--- config.mk ---
export PLATFORM = ihp-sg13g2
export DESIGN_NAME = serializer_arbiter
export DESIGN_NICKNAME = d
export VERILOG_FILES = /design/src/rtl/serial_pkg.sv /design/src/rtl/rr_pick.sv /design/src/rtl/serializer_arbiter.sv
export SDC_FILE = /design/constraint.sdc
export NUM_CORES = 1
export LEC_CHECK = 0
export ABC_CLOCK_PERIOD_IN_PS = 1700
export CAP_MARGIN = 25
export CORE_AREA = 30 30 93 96
export CTS_CLUSTER_DIAMETER = 80
export CTS_CLUSTER_SIZE = 8
export DETAILED_ROUTE_END_ITERATION = 12
export DIE_AREA = 0 0 123 126
export DONT_BUFFER_PORTS = 1
export PLACE_DENSITY = 0.66
export SLEW_MARGIN = 10
export SYNTH_ARGS = -nofsm -noshare
export SYNTH_HDL_FRONTEND = slang
export SYNTH_SLANG_ARGS = --single-unit
export TNS_END_PERCENT = 100
--- constraint.sdc ---
create_clock -name clock -period 1.7 [get_ports clock]
set_clock_uncertainty 0.2 [all_clocks]
set_input_delay 0.085 -clock clock [delete_from_list [all_inputs] [get_ports clock]]
set_output_delay 0.085 -clock clock [all_outputs]
set_load 0.005 [all_outputs]
--- src/rtl/serial_pkg.sv ---
// Shared definitions for the serializer arbiter slice.
// Contents:
//   SER_DATA_WIDTH  default parallel word width, matching the serializer
//   arb_state_t     arbiter FSM state encoding
package serial_pkg;

    localparam int SER_DATA_WIDTH = 8;

    typedef enum logic [2:0] {
        ST_IDLE  = 3'd0,
        ST_LOAD  = 3'd1,
        ST_START = 3'd2,
        ST_SEND  = 3'd3,
        ST_GAP   = 3'd4
    } arb_state_t;

endpackage

--- src/rtl/rr_pick.sv ---
// Combinational round-robin priority picker.
// Searches req starting at rr_ptr+1 and wrapping, so the source served last
// has the lowest priority on the next pick.
// Ports:
//   req     in   NUM_REQ  request vector
//   rr_ptr  in   IDX_W    index of the most recently served source
//   valid   out  1        at least one request is set
//   idx     out  IDX_W    index of the winning source (0 when valid=0)
module rr_pick #(
    parameter int NUM_REQ = 4,
    parameter int IDX_W   = $clog2(NUM_REQ)
) (
    input  logic [NUM_REQ-1:0] req,
    input  logic [IDX_W-1:0]   rr_ptr,
    output logic               valid,
    output logic [IDX_W-1:0]   idx
);

    logic [IDX_W-1:0] cand;

    always_comb begin
        valid = 1'b0;
        idx   = '0;
        cand  = '0;
        for (int k = 1; k <= NUM_REQ; k++) begin
            cand = IDX_W'((int'(rr_ptr) + k) % NUM_REQ);
            if (!valid && req[cand]) begin
                valid = 1'b1;
                idx   = cand;
            end
        end
    end

endmodule

--- src/rtl/serializer_arbiter.sv ---
// Round-robin arbiter/sequencer that shares one serializer between NUM_REQ
// parallel-word sources. The winning word is captured into ser_data_in,
// held for one LOAD cycle, then ser_start pulses; the arbiter waits for
// ser_busy to fall and pulses done.
//
// Optional feature: define SERIAL_ARB_GAP_EN to insert GAP_CYCLES idle-line
// cycles after each frame. Without it, GAP_CYCLES is unused and SEND returns
// straight to IDLE.
//
// Ports:
//   clock        in   1                   rising-edge clock (shared with serializer)
//   reset_n      in   1                   asynchronous active-low reset
//   req          in   NUM_REQ             per-source request, held until ack
//   req_data     in   NUM_REQ*DATA_WIDTH  source i word at [i*DATA_WIDTH +: DATA_WIDTH]
//   ack          out  NUM_REQ             one-hot pulse: word captured from source i
//   done         out  1                   pulse: frame fully shifted out
//   grant_id     out  $clog2(NUM_REQ)     source of the current/last frame
//   active       out  1                   high from ack through done
//   ser_data_in  out  DATA_WIDTH          serializer data_in
//   ser_start    out  1                   serializer start
//   ser_busy     in   1                   serializer busy
module serializer_arbiter
    import serial_pkg::*;
#(
    parameter int NUM_REQ    = 4,
    parameter int DATA_WIDTH = SER_DATA_WIDTH,
    parameter int GAP_CYCLES = 2
) (
    input  logic                          clock,
    input  logic                          reset_n,
    input  logic [NUM_REQ-1:0]            req,
    input  logic [NUM_REQ*DATA_WIDTH-1:0] req_data,
    output logic [NUM_REQ-1:0]            ack,
    output logic                          done,
    output logic [$clog2(NUM_REQ)-1:0]    grant_id,
    output logic                          active,
    output logic [DATA_WIDTH-1:0]         ser_data_in,
    output logic                          ser_start,
    input  logic                          ser_busy
);

    localparam int IDX_W = $clog2(NUM_REQ);

    if (NUM_REQ < 2 || GAP_CYCLES < 0) begin : g_bad_params
        $error("serializer_arbiter: NUM_REQ must be >= 2 and GAP_CYCLES >= 0");
    end

    arb_state_t              state_q, state_d;
    logic [IDX_W-1:0]        rr_ptr_q, rr_ptr_d;
    logic [NUM_REQ-1:0]      ack_d;
    logic                    done_d;
    logic                    active_d;
    logic                    start_d;
    logic [IDX_W-1:0]        grant_d;
    logic [DATA_WIDTH-1:0]   data_d;

    logic                    pick_valid;
    logic [IDX_W-1:0]        pick_idx;

`ifdef SERIAL_ARB_GAP_EN
    // Holds remaining gap cycles minus one; zero means this is the last one.
    localparam int GAP_W = (GAP_CYCLES > 1) ? $clog2(GAP_CYCLES) : 1;
    logic [GAP_W-1:0]        gap_cnt_q, gap_cnt_d;
`endif

    rr_pick #(
        .NUM_REQ (NUM_REQ),
        .IDX_W   (IDX_W)
    ) u_pick (
        .req    (req),
        .rr_ptr (rr_ptr_q),
        .valid  (pick_valid),
        .idx    (pick_idx)
    );

    // Next-state and next-output logic. Every output is registered, so the
    // values computed here appear in the cycle after the transition that
    // produces them (e.g. ser_start is high while state_q == ST_START).
    always_comb begin
        state_d  = state_q;
        rr_ptr_d = rr_ptr_q;
        ack_d    = '0;
        done_d   = 1'b0;
        active_d = 1'b0;
        start_d  = 1'b0;
        grant_d  = grant_id;
        data_d   = ser_data_in;
`ifdef SERIAL_ARB_GAP_EN
        gap_cnt_d = gap_cnt_q;
`endif
        case (state_q)
            ST_IDLE: begin
                if (pick_valid) begin
                    state_d  = ST_LOAD;
                    active_d = 1'b1;
                    grant_d  = pick_idx;
                    rr_ptr_d = pick_idx;
                    for (int i = 0; i < NUM_REQ; i++) begin
                        if (pick_idx == IDX_W'(i)) begin
                            ack_d[i] = 1'b1;
                            data_d   = req_data[i*DATA_WIDTH +: DATA_WIDTH];
                        end
                    end
                end
            end
            ST_LOAD: begin
                state_d  = ST_START;
                start_d  = 1'b1;
                active_d = 1'b1;
            end
            ST_START: begin
                state_d  = ST_SEND;
                active_d = 1'b1;
            end
            ST_SEND: begin
                // Stay active through the done cycle, which follows the exit edge.
                active_d = 1'b1;
                if (!ser_busy) begin
                    done_d = 1'b1;
`ifdef SERIAL_ARB_GAP_EN
                    if (GAP_CYCLES > 0) begin
                        state_d   = ST_GAP;
                        gap_cnt_d = GAP_W'(GAP_CYCLES - 1);
                    end else begin
                        state_d = ST_IDLE;
                    end
`else
                    state_d = ST_IDLE;
`endif
                end
            end
`ifdef SERIAL_ARB_GAP_EN
            ST_GAP: begin
                if (gap_cnt_q == '0) begin
                    state_d = ST_IDLE;
                end else begin
                    gap_cnt_d = gap_cnt_q - 1'b1;
                end
            end
`endif
            default: begin
                state_d = ST_IDLE;
            end
        endcase
    end

    always_ff @(posedge clock or negedge reset_n) begin
        if (!reset_n) begin
            state_q     <= ST_IDLE;
            rr_ptr_q    <= IDX_W'(NUM_REQ - 1);
            ack         <= '0;
            done        <= 1'b0;
            active      <= 1'b0;
            ser_start   <= 1'b0;
            grant_id    <= '0;
            ser_data_in <= '0;
`ifdef SERIAL_ARB_GAP_EN
            gap_cnt_q   <= '0;
`endif
        end else begin
            state_q     <= state_d;
            rr_ptr_q    <= rr_ptr_d;
            ack         <= ack_d;
            done        <= done_d;
            active      <= active_d;
            ser_start   <= start_d;
            grant_id    <= grant_d;
            ser_data_in <= data_d;
`ifdef SERIAL_ARB_GAP_EN
            gap_cnt_q   <= gap_cnt_d;
`endif
        end
    end

    a_ack_onehot0: assert property (@(posedge clock) disable iff (!reset_n)
        $onehot0(ack));

    a_start_only_in_start: assert property (@(posedge clock) disable iff (!reset_n)
        ser_start |-> (state_q == ST_START));

    // The word may only change on the IDLE->LOAD edge.
    a_data_stable: assert property (@(posedge clock) disable iff (!reset_n)
        (state_q != ST_IDLE) |=> $stable(ser_data_in));

    // A busy serializer while we are about to start a frame is a protocol error.
    a_busy_when_idle: assert property (@(posedge clock) disable iff (!reset_n)
        !(((state_q == ST_IDLE) || (state_q == ST_LOAD)) && ser_busy));

endmodule

==> impl_metrics.csv, run 1 <==
group,metric,value,unit
power,peakVddDrop,5.76,mV
setup_path,reg2reg_to,"ser_data_in[5]",
logic_synthesis,synth_top_area_share,54.1,%
power,swShare,24.9,%
route,antenna_left,0,
logic_synthesis,netlist_area,1900,µm²
sta,finalHoldViolations,0,
final_layout,synthToLayoutAreaGrowth,37.7,%
floorplanning,initial_utilization,47.5,%
setup_path,crit_fanout,8,
hold_path,hold_class,"in -> reg",
power,clock_power_share,10.6,%
floorplanning,fp.dieW,123,µm
logic_synthesis,syn_inst,101,
final_layout,fillers,187,
sta,timing.fmax,0.672,GHz
floorplanning,placementRows,17,
clock_tree,cts-htree-levels,2,
power,internal_power,1220,µW
setup_path,cp-end-kind,"register",
setup_path,cp.arrival,1.38,ns
final_layout,layout.nets,193,
setup_path,r2r_setup_slack,0.21,ns
clock_tree,clk_latency,0.20,ns
run_status,status,"finished, final reports clean",
logic_synthesis,syn-num-nets,140,
placement,place.gp.congestion,0.575,
sta,rsz0062_at_grt,"false",
setup_path,rr_worst_depth,7,
logic_synthesis,synthTopCellsByArea,"dfrbpq_1 54%, mux2_1 16%, nand2_1 7.2%",
global_routing,grt-ovfl-total,0,
placement,portBuffers,0,
sta,finalSetupViolations,0,
power,power.density,622,nW/µm²
final_layout,n_antenna_cell,0,
final_layout,design_area,2620,µm²
floorplanning,fp.dieArea,15500,µm²
logic_synthesis,yosysSeqAreaShare,54.1,%
route,dr.pass1.iters,4,
global_routing,grt_pass1_wl,7.74,mm
global_routing,grt_pass1_vias,988,
sta,slew_headroom,89.3,%
route,drc_errors,0,
sta,fin_crit,1.49,ns
clock_tree,cts_resized,0,
logic_synthesis,synth_warnings,1,
sta,fin_crit_sh,87.6,%
power,power.switching,405,µW
clock_tree,clk_pin_slew_worst_paths,0.07,ns
setup_path,critPathCapture,"ser_data_in[5]",
sta,timing.hold.ws,0.0338,ns
route,vias_per_cell,6.08,
placement,postPlaceCellArea,1910,µm²
setup_path,cp-start-kind,"register",
clock_tree,root_buffer,"buf_2",
sta,max_slew.worst_pin.slew,0.267,ns
placement,dp_hpwl,3.71,mm
global_routing,antenna_found_initial,0,
power,comb_power_share,27.3,%
job,drv_cap,0,
logic_synthesis,ys_ff_latch,21,
logic_synthesis,yosys.area.top_type,"dfrbpq_1",
clock_tree,cts_tree,"built",
route,via_count,942,
sta,final_max_slew_viol_count,0,
setup_path,criticalPathCategory,"reg -> reg",
power,power_frac_seq,62.1,%
logic_synthesis,synth_cell_types,21,
floorplanning,die-height,126,µm
sta,setup_tns,0,ns
floorplanning,pin_count,56,
global_routing,grtUsageTotal,4.74,%
clock_tree,cts_buffers,5,
floorplanning,core,4010,µm²
clock_tree,clockBufferDepth,2,
sta,fanout_violations,0,
floorplanning,taps,0,
power,power,1630,µW
logic_synthesis,avgSynthCellArea,18.8,µm²
setup_path,required,1.59,ns
clock_tree,numClockSinks,21,
final_layout,drive_gt1_share,5.16,%
route,wl_per_cell,34.3,µm
route,drt-initial-drc-count,96,
setup_path,cp-startpoint,"rr_ptr_q[1]",
power,leakage,0.110,µW
global_routing,grt_max_degree,22,
route,drt_wl_total,5.32,mm
setup_path,timing.rr.start,"rr_ptr_q[1]",
[power groups by stage]
stage | Sequential [µW] | Clock (µW) | Combinational (µW)
final | 1010 | 173 | 444
after global routing | 1030 | 196 | 484
after CTS | 1010 | 178 | 425
after detailed placement | 1030 | 0 | 365
after global placement | 1020 | 0 | 350
after floorplan | 978 | 0 | 317
[registers in the layout, summed over array words and instances (netlist names)]
register,flops
ack,4
active,1
done,1
grant_id,2
rr_ptr_q,2
ser_data_in,8
ser_start,1
state_q,2
[per-stage QoR]
stage | std cells | utilization (%) | setup WS, ns
floorplan | 101 | - | 0.432
global placement | 104 | 47.6 | 0.186
detailed placement | 104 | 47.6 | 0.141
CTS | 149 | 64.3 | 0.0992
global route | 155 | 65.3 | 0.111
finish | 155 | 65.3 | 0.212
[cell families (layout without fill, tap and decap cells)]
kind of cell / count (synthesis) / in the layout / share of synthesized area, %
buffers and inverters: 8 / 62 / 3.53
AND/OR/NAND/NOR: 38 / 38 / 16.8
AO/OA/AOI/OAI: 17 / 17 / 9.42
flip-flops: 21 / 21 / 54.1
multiplexers: 17 / 17 / 16.2
[area by class of cell]
cell class | instances | area [µm²] | area share, %
timing repair buffer | 50 | 700 | 26.7
inverter | 4 | 21.8 | 0.831
multi-input combinational | 72 | 807 | 30.8
clock inverter | 3 | 16.3 | 0.623
clock buffer | 5 | 45.4 | 1.73
sequential | 21 | 1030 | 39.3
[how the worst min path moves through the flow]
stage	start	slack (ns)	endpoint	depth (start not counted)
floorplan	ser_busy	-0.05	done	1
global placement	ser_busy	-0.05	done	1
detailed placement	ser_busy	-0.04	done	1
CTS	req[1]	0.02	ack[1]	4
global route	req[3]	0.04	ack[1]	4
finish	req[3]	0.03	ack[1]	4
[layer usage]
metal / up-vias / track usage, % / wire (µm)
Metal4: 2 / 0.0598 / 148
Metal5: - / 0 / 3
Metal1: 473 / - / -
Metal2: 430 / 11.2 / 2610
Metal3: 37 / 8.10 / 2560
[cell usage in the layout (no fill, tap or decap)]
cell,synthesis,layout
buf_1,1,12
or2_1,1,1
mux2_1,17,17
nor2_1,4,4
dlygate4sd3_1,0,37
buf_2,1,6
nand2b_1,3,3
and3_1,1,1
dfrbpq_1,21,21
nor3_1,2,2
nand2_1,19,19
nand4_1,1,1
nand3b_1,1,1
o21ai_1,2,2
a21o_1,2,2
nor2b_2,2,2
a22oi_1,10,10
a21oi_1,3,3
nor2b_1,3,3
and2_1,1,1
inv_1,4,7
[cells in the mapped netlist]
library cell	number
a21o_1	2
a21oi_1	3
a22oi_1	10
and2_1	1
and3_1	1
buf_1	1
buf_2	1
buf_4	2
dfrbpq_1	21
inv_1	4
mux2_1	17
nand2_1	19
nand2b_1	3
nand3b_1	1
nand4_1	1
nor2_1	4
nor2b_1	3
nor2b_2	2
nor3_1	2
o21ai_1	2
or2_1	1
[critical path, cell delays in order, from the launching register on]
cell and delay, ns:
dfrbpq_1 0.26, mux2_1 0.19, a22oi_1 0.09, o21ai_1 0.14, buf_2 0.18, mux2_1 0.15
a22oi_1 0.09, nand2_1 0.08
[what timing repair did]
action / in CTS / in global routing
hold buffers: 37 / 0
setup buffers: 0 / 2
endpoints found under the setup margin: 0 / 3
hold endpoints to repair: 35 / 0
Note: power is estimated with default switching activity, not from simulation.
==> inputs of run 2 (changes only) <==
--- a/config.mk
+++ b/config.mk
@@ -5,15 +5,15 @@
 export SDC_FILE = /design/constraint.sdc
 export NUM_CORES = 1
 export LEC_CHECK = 0
+export ABC_AREA = 1
 export ABC_CLOCK_PERIOD_IN_PS = 1700
 export CAP_MARGIN = 25
-export CORE_AREA = 30 30 93 96
+export CORE_MARGIN = 30
+export CORE_UTILIZATION = 35
 export CTS_CLUSTER_DIAMETER = 80
 export CTS_CLUSTER_SIZE = 8
 export DETAILED_ROUTE_END_ITERATION = 12
-export DIE_AREA = 0 0 123 126
 export DONT_BUFFER_PORTS = 1
-export PLACE_DENSITY = 0.66
 export SLEW_MARGIN = 10
 export SYNTH_ARGS = -nofsm -noshare
 export SYNTH_HDL_FRONTEND = slang
==> run 2 against run 1 <==
Effect of this change: sequential share of layout area shrank 7.5 points; highest routed layer is now Metal4; global-route usage shrank 0.88 points; utilization shrank 19 points; critical path depth grew 9; first-iteration DRC count shrank 29%; fmax shrank 10%; final cell count grew 66%; via count grew 41%; routed wire length grew 19%; non-clock buffer count grew 2; synthesized cell count grew 100%; hold slack lost 0.018 ns.
==> impl_metrics.csv, run 2 <==
group,metric,value,unit
run_status,status,"finished, final reports clean",
logic_synthesis,netlist_area,2570,µm²
clock_tree,root_buffer,"buf_4",
placement,dp_hpwl,4.93,mm
global_routing,grt_pass1_vias,1299,
route,vias_per_cell,5.18,
sta,fin_crit_sh,97.6,%
final_layout,instances_no_fill,257,
global_routing,grt_max_degree,22,
setup_path,r2r_setup_slack,0.04,ns
setup_path,timing.rr.start,"rr_ptr_q[0]",
job,drv_cap,0,
setup_path,crit_fanout,8,
logic_synthesis,yosys.area.top_type,"dfrbpq_1",
route,via_count,1330,
global_routing,grt_pass1_wl,8.94,mm
floorplanning,die-height,146,µm
setup_path,reg2reg_to,"ser_data_in[3]",
logic_synthesis,synth_common_cells,"55 x nand2_1, 38 x inv_1, 21 x dfrbpq_1, 19 x nand3_1, 12 x a21oi_1",
logic_synthesis,yosysSeqAreaShare,40.1,%
clock_tree,cts_buffers,5,
floorplanning,fp.dieArea,21200,µm²
floorplanning,initial_utilization,36.3,%
final_layout,n_antenna_cell,0,
final_layout,largest_reg_flops,8,
sta,fin_crit,1.66,ns
final_layout,synthToLayoutAreaGrowth,26.6,%
route,dr_wl_metal3,2.53,mm
floorplanning,fp.dieW,146,µm
sta,rsz0062_at_grt,"true",
sta,slew_headroom,91.0,%
route,drt_wl_total,6.33,mm
setup_path,criticalPathCategory,"reg -> reg",
clock_tree,clockBufferDepth,2,
setup_path,cp-end-kind,"register",
logic_synthesis,syn_inst,203,
logic_synthesis,yosys_most_used_dff,"dfrbpq_1",
sta,finalHoldViolations,0,
logic_synthesis,syn-num-nets,242,
clock_tree,clk_latency,0.18,ns
global_routing,antenna_found_initial,0,
route,dr.pass1.iters,4,
sta,max_slew.worst_pin.slew,0.225,ns
clock_tree,numClockSinks,21,
clock_tree,cts-htree-levels,2,
final_layout,design_area,3250,µm²
logic_synthesis,synth_cell_types,22,
placement,dp_cells,209,
sta,fanout_violations,0,
final_layout,largest_register,"ser_data_in",
setup_path,cp.arrival,1.53,ns
hold_path,hold_class,"in -> reg",
hold_path,hp-start,"req[3]",
final_layout,fillers,439,
placement,place.gp.congestion,0.523,
logic_synthesis,synth_warnings,1,
setup_path,rr_worst_depth,16,
route,wl_metal2,3.55,mm
route,wl_per_cell,24.6,µm
logic_synthesis,avgSynthCellArea,12.6,µm²
hold_path,whs_endpoint,"active",
logic_synthesis,synth_top_area_share,40.1,%
placement,portBuffers,0,
setup_path,cp-start-kind,"register",
route,drt-initial-drc-count,68,
final_layout,final_common_cell,"nand2_1",
sta,timing.fmax,0.603,GHz
sta,finalSetupViolations,0,
clock_tree,clk_pin_slew_worst_paths,0.04,ns
sta,final_max_slew_viol_count,0,
final_layout,drive_gt1_share,16.7,%
hold_path,hold_depth,6,
floorplanning,placementRows,22,
floorplanning,pin_count,56,
placement,postPlaceCellArea,2550,µm²
global_routing,grt-ovfl-total,0,
global_routing,grtUsageTotal,3.86,%
clock_tree,cts_tree,"built",
route,antenna_left,0,
route,drc_errors,0,
logic_synthesis,yosysMostFrequentCell,"nand2_1",
setup_path,cp-startpoint,"rr_ptr_q[0]",
logic_synthesis,synthTopCellsByArea,"dfrbpq_1 40%, nand2_1 16%, inv_1 8.1%",
setup_path,required,1.57,ns
final_layout,largestRegisters,"ser_data_in (8), ack (4)",
floorplanning,core,7070,µm²
logic_synthesis,ys_ff_latch,21,
final_layout,layout.nets,295,
final_layout,most-common-layout-cells,"54 x nand2_1, 40 x inv_1, 31 x dlygate4sd3_1, 20 x dfrbpq_1, 19 x nand3_1",
route,wl_metal4,245,µm
floorplanning,taps,0,
-- run 2: how the worst max path moves through the flow --
stage | cells past startpoint | slack, ns | endpoint
detailed placement | 12 | 0.03 | ser_data_in[0]
global placement | 16 | 0.07 | ser_data_in[1]
floorplan | 15 | 0.29 | ser_data_in[0]
global route | 16 | -0.06 | ser_data_in[3]
finish | 16 | 0.04 | ser_data_in[3]
CTS | 12 | 0.03 | ser_data_in[0]
-- run 2: stage by stage --
stage / hold WS, ns / utilization (%) / setup TNS [ns] / worst slack, ns
3_3_place_gp: -0.0425 / 36.1 / 0 / 0.0750
6_report: 0.0155 / 46.0 / 0 / 0.0415
4_1_cts: 0.0122 / 44.6 / 0 / 0.0273
3_5_place_dp: -0.0435 / 36.1 / 0 / 0.0340
5_1_grt: 0.0402 / 46.0 / -0.0838 / -0.0640
2_1_floorplan: -0.0506 / - / 0 / 0.288
-- run 2: metal layers --
layer	vias to the layer above	global-route usage [%]	part of all wire, %
Metal1	741	-	-
Metal3	34	5.93	40
Metal4	0	0	3.9
Metal5	-	0	0
Metal2	555	9.94	56
-- run 2: timing repair --
| item | 4_1_cts | 5_1_grt |
|---|---|---|
| setup buffers | 0 | 5 |
| endpoints found under the hold margin | 32 | 0 |
| setup endpoints to repair | 0 | 8 |
| resized for setup | 0 | 9 |
| hold buffers | 31 | 0 |
-- run 2: cells by family (layout without fill, tap and decap cells) --
group | Yosys count | after routing | share of synthesized area, %
flops | 21 | 21 | 40.1
buf+inv | 46 | 100 | 13.9
xor+xnor | 2 | 2 | 1.13
compound gates | 23 | 23 | 8.27
simple gates | 111 | 111 | 36.6
-- run 2: final cells by class --
class	instances	area, µm²	area share [%]
multi-input combinational	136	1190	36.5
inverter	40	238	7.32
clock inverter	3	16.3	0.503
clock buffer	5	72.6	2.23
sequential	21	1030	31.7
timing repair buffer	52	704	21.7
-- run 2: worst max-delay path, cell delays in order (launching register included) --
cell and delay, ns:
dfrbpq_2 0.20, buf_8 0.09, inv_8 0.03, nand2_2 0.03, nand2_2 0.06, nor2_2 0.10, nor2_2 0.05, nor2_2 0.04
nand2_1 0.06, nor2b_2 0.14, buf_1 0.12, buf_1 0.07, nand3_1 0.11, nand3_1 0.08, nand2_1 0.06, nand2_1 0.04
nand2_1 0.04
Power of run 2 is left out: the tool's default activity adds up to more than one toggle a clock period on the data nets, which glitch-free logic cannot reach.
==> inputs of run 3 (changes only) <==
--- a/config.mk
+++ b/config.mk
@@ -14,6 +14,7 @@
 export CTS_CLUSTER_SIZE = 8
 export DETAILED_ROUTE_END_ITERATION = 12
 export DONT_BUFFER_PORTS = 1
+export PLACE_DENSITY = 0.53
 export SLEW_MARGIN = 10
 export SYNTH_ARGS = -nofsm -noshare
 export SYNTH_HDL_FRONTEND = slang
==> run 3 against run 2 <==
Effect of this change: utilization rose by 0.10 points; worst setup slack gained 0.038 ns; global-route usage is 0.36 points higher; first-iteration DRC count grew 8.8%; hold slack better by 0.0021 ns; die area unchanged; count of clock-buffer cells in the layout unchanged; non-clock buffer count is 1 lower; cell area grew 0.22%.
==> impl_metrics.csv, run 3 (synthesis gave the netlist of run 2 again) <==
group,metric,value,unit
global_routing,grt_pass1_vias,1403,
sta,slew_headroom,90.0,%
route,antenna_left,0,
final_layout,largest_register,"ser_data_in",
final_layout,largest_reg_flops,8,
setup_path,crit_slowest_cell,"dfrbpq_2",
clock_tree,cts_buffers,5,
floorplanning,taps,0,
setup_path,criticalPathCategory,"reg -> reg",
hold_path,hold_class,"in -> reg",
route,dr_wl_metal3,3.01,mm
floorplanning,initial_utilization,36.3,%
setup_path,cp-start-kind,"register",
route,wl_metal4,100,µm
sta,timing.fmax,0.617,GHz
route,dr.pass1.iters,4,
sta,fin_crit,1.62,ns
final_layout,n_antenna_cell,0,
sta,fin_crit_sh,95.3,%
sta,finalSetupViolations,0,
final_layout,drive_gt1_share,20.7,%
setup_path,cp_common_cell,"nand2_2",
route,drc_errors,0,
sta,max_slew.worst_pin.slew,0.250,ns
clock_tree,cts-htree-levels,2,
clock_tree,clk_pin_slew_worst_paths,0.04,ns
global_routing,grt-ovfl-total,0,
sta,finalHoldViolations,0,
sta,fanout_violations,0,
route,drt-initial-drc-count,74,
route,wl_metal2,3.58,mm
setup_path,cp-end-kind,"register",
run_status,status,"finished, final reports clean",
job,drv_cap,0,
setup_path,crit_family,"simple AND/OR/NAND/NOR gates",
floorplanning,pin_count,56,
route,wl_per_cell,26.1,µm
floorplanning,fp.dieW,146,µm
setup_path,cp.arrival,1.49,ns
route,drt_wl_total,6.69,mm
clock_tree,cts_tree,"built",
setup_path,path_cells,"buf_8, nand2_1, nand2_2, nand2_2, nor2_2, nand2_2, nand2_2, nand2_2, nand2_2, buf_1, nand2_2, buf_1, nand2_1, nand3_1, nand2_1, nand2_1, nand2_1",
global_routing,grt_max_degree,22,
route,vias_per_cell,5.30,
floorplanning,die-height,146,µm
floorplanning,core,7070,µm²
setup_path,path_buf_inv,3,
sta,rsz0062_at_grt,"true",
placement,dp_cells,208,
global_routing,antenna_found_initial,0,
placement,dp_hpwl,4.94,mm
clock_tree,numClockSinks,21,
setup_path,crit_fanout,8,
clock_tree,clockBufferDepth,2,
floorplanning,placementRows,22,
final_layout,synthToLayoutAreaGrowth,26.9,%
clock_tree,root_buffer,"buf_4",
route,highest_layer,"Metal4",
setup_path,max_stage_delay,0.20,ns
final_layout,final_common_cell,"nand2_1",
final_layout,layout.nets,294,
setup_path,required,1.57,ns
route,via_count,1356,
placement,place.gp.congestion,0.536,
sta,final_max_slew_viol_count,0,
floorplanning,fp.dieArea,21200,µm²
final_layout,instances_no_fill,256,
global_routing,grtUsageTotal,4.22,%
placement,portBuffers,0,
global_routing,grt_pass1_wl,9.94,mm
final_layout,most-common-layout-cells,"45 x nand2_1, 41 x inv_1, 27 x dlygate4sd3_1, 21 x nand2_2",
clock_tree,clk_latency,0.19,ns
final_layout,largestRegisters,"ser_data_in (8), ack (4)",
run 3: metal layers:
| metal | up-vias | global-route usage, % |
|---|---|---|
| Metal3 | 20 | 6.89 |
| Metal5 | - | 0 |
| Metal4 | 0 | 0 |
| Metal2 | 595 | 10.3 |
| Metal1 | 741 | - |
run 3: layout make-up:
cell class	instances	area (µm²)
fill	439	3810
multi-input combinational	136	1220
sequential	21	1030
timing repair buffer	51	682
inverter	40	236
clock buffer	5	72.6
clock inverter	3	16.3
run 3: tightest hold or removal path, stage by stage:
cell	delay, ns
inv_1	0.03
nand3_1	0.07
nand3_1	0.06
nand2_1	0.05
nand2_1	0.04
nand2_1	0.04
run 3: stage by stage:
stage	worst slack, ns	hold WS [ns]	util (%)	instance area (µm²)	setup TNS [ns]
4_1_cts	0.0417	0.00965	44.0	3110	0
6_report	0.0794	0.0176	46.1	3260	0
5_1_grt	-0.0576	0.0398	46.1	3260	-0.360
3_5_place_dp	0.0107	-0.0418	36.2	2550	0
3_3_place_gp	0.0528	-0.0427	36.2	2550	0
2_1_floorplan	0.288	-0.0506	-	2570	0
run 3: final timing paths:
| kind | start | endpoint | slack, ns | cells past startpoint |
|---|---|---|---|---|
| min in group asynchronous | reset_n | ser_data_in[7] | 0.29 | 2 |
| min | req_data[15] | ser_data_in[7] | 0.02 | 6 |
| max | rr_ptr_q[0] | ser_data_in[5] | 0.08 | 17 |
| max reg2reg | rr_ptr_q[0] | ser_data_in[5] | 0.08 | 17 |
| min reg2reg | state_q[1] | ser_start | 0.08 | 1 |
| max in group asynchronous | reset_n | ser_data_in[5] | 0.69 | 3 |
run 3: timing repair:
item / 4_1_cts / 5_1_grt
pin swaps: 0 / 1
endpoints found under the setup margin: 1 / 8
setup buffers: 3 / 6
hold buffers: 27 / 0
gates resized for setup: 0 / 18
hold endpoints to repair: 32 / 0
Power of run 3 is left out for the same reason.
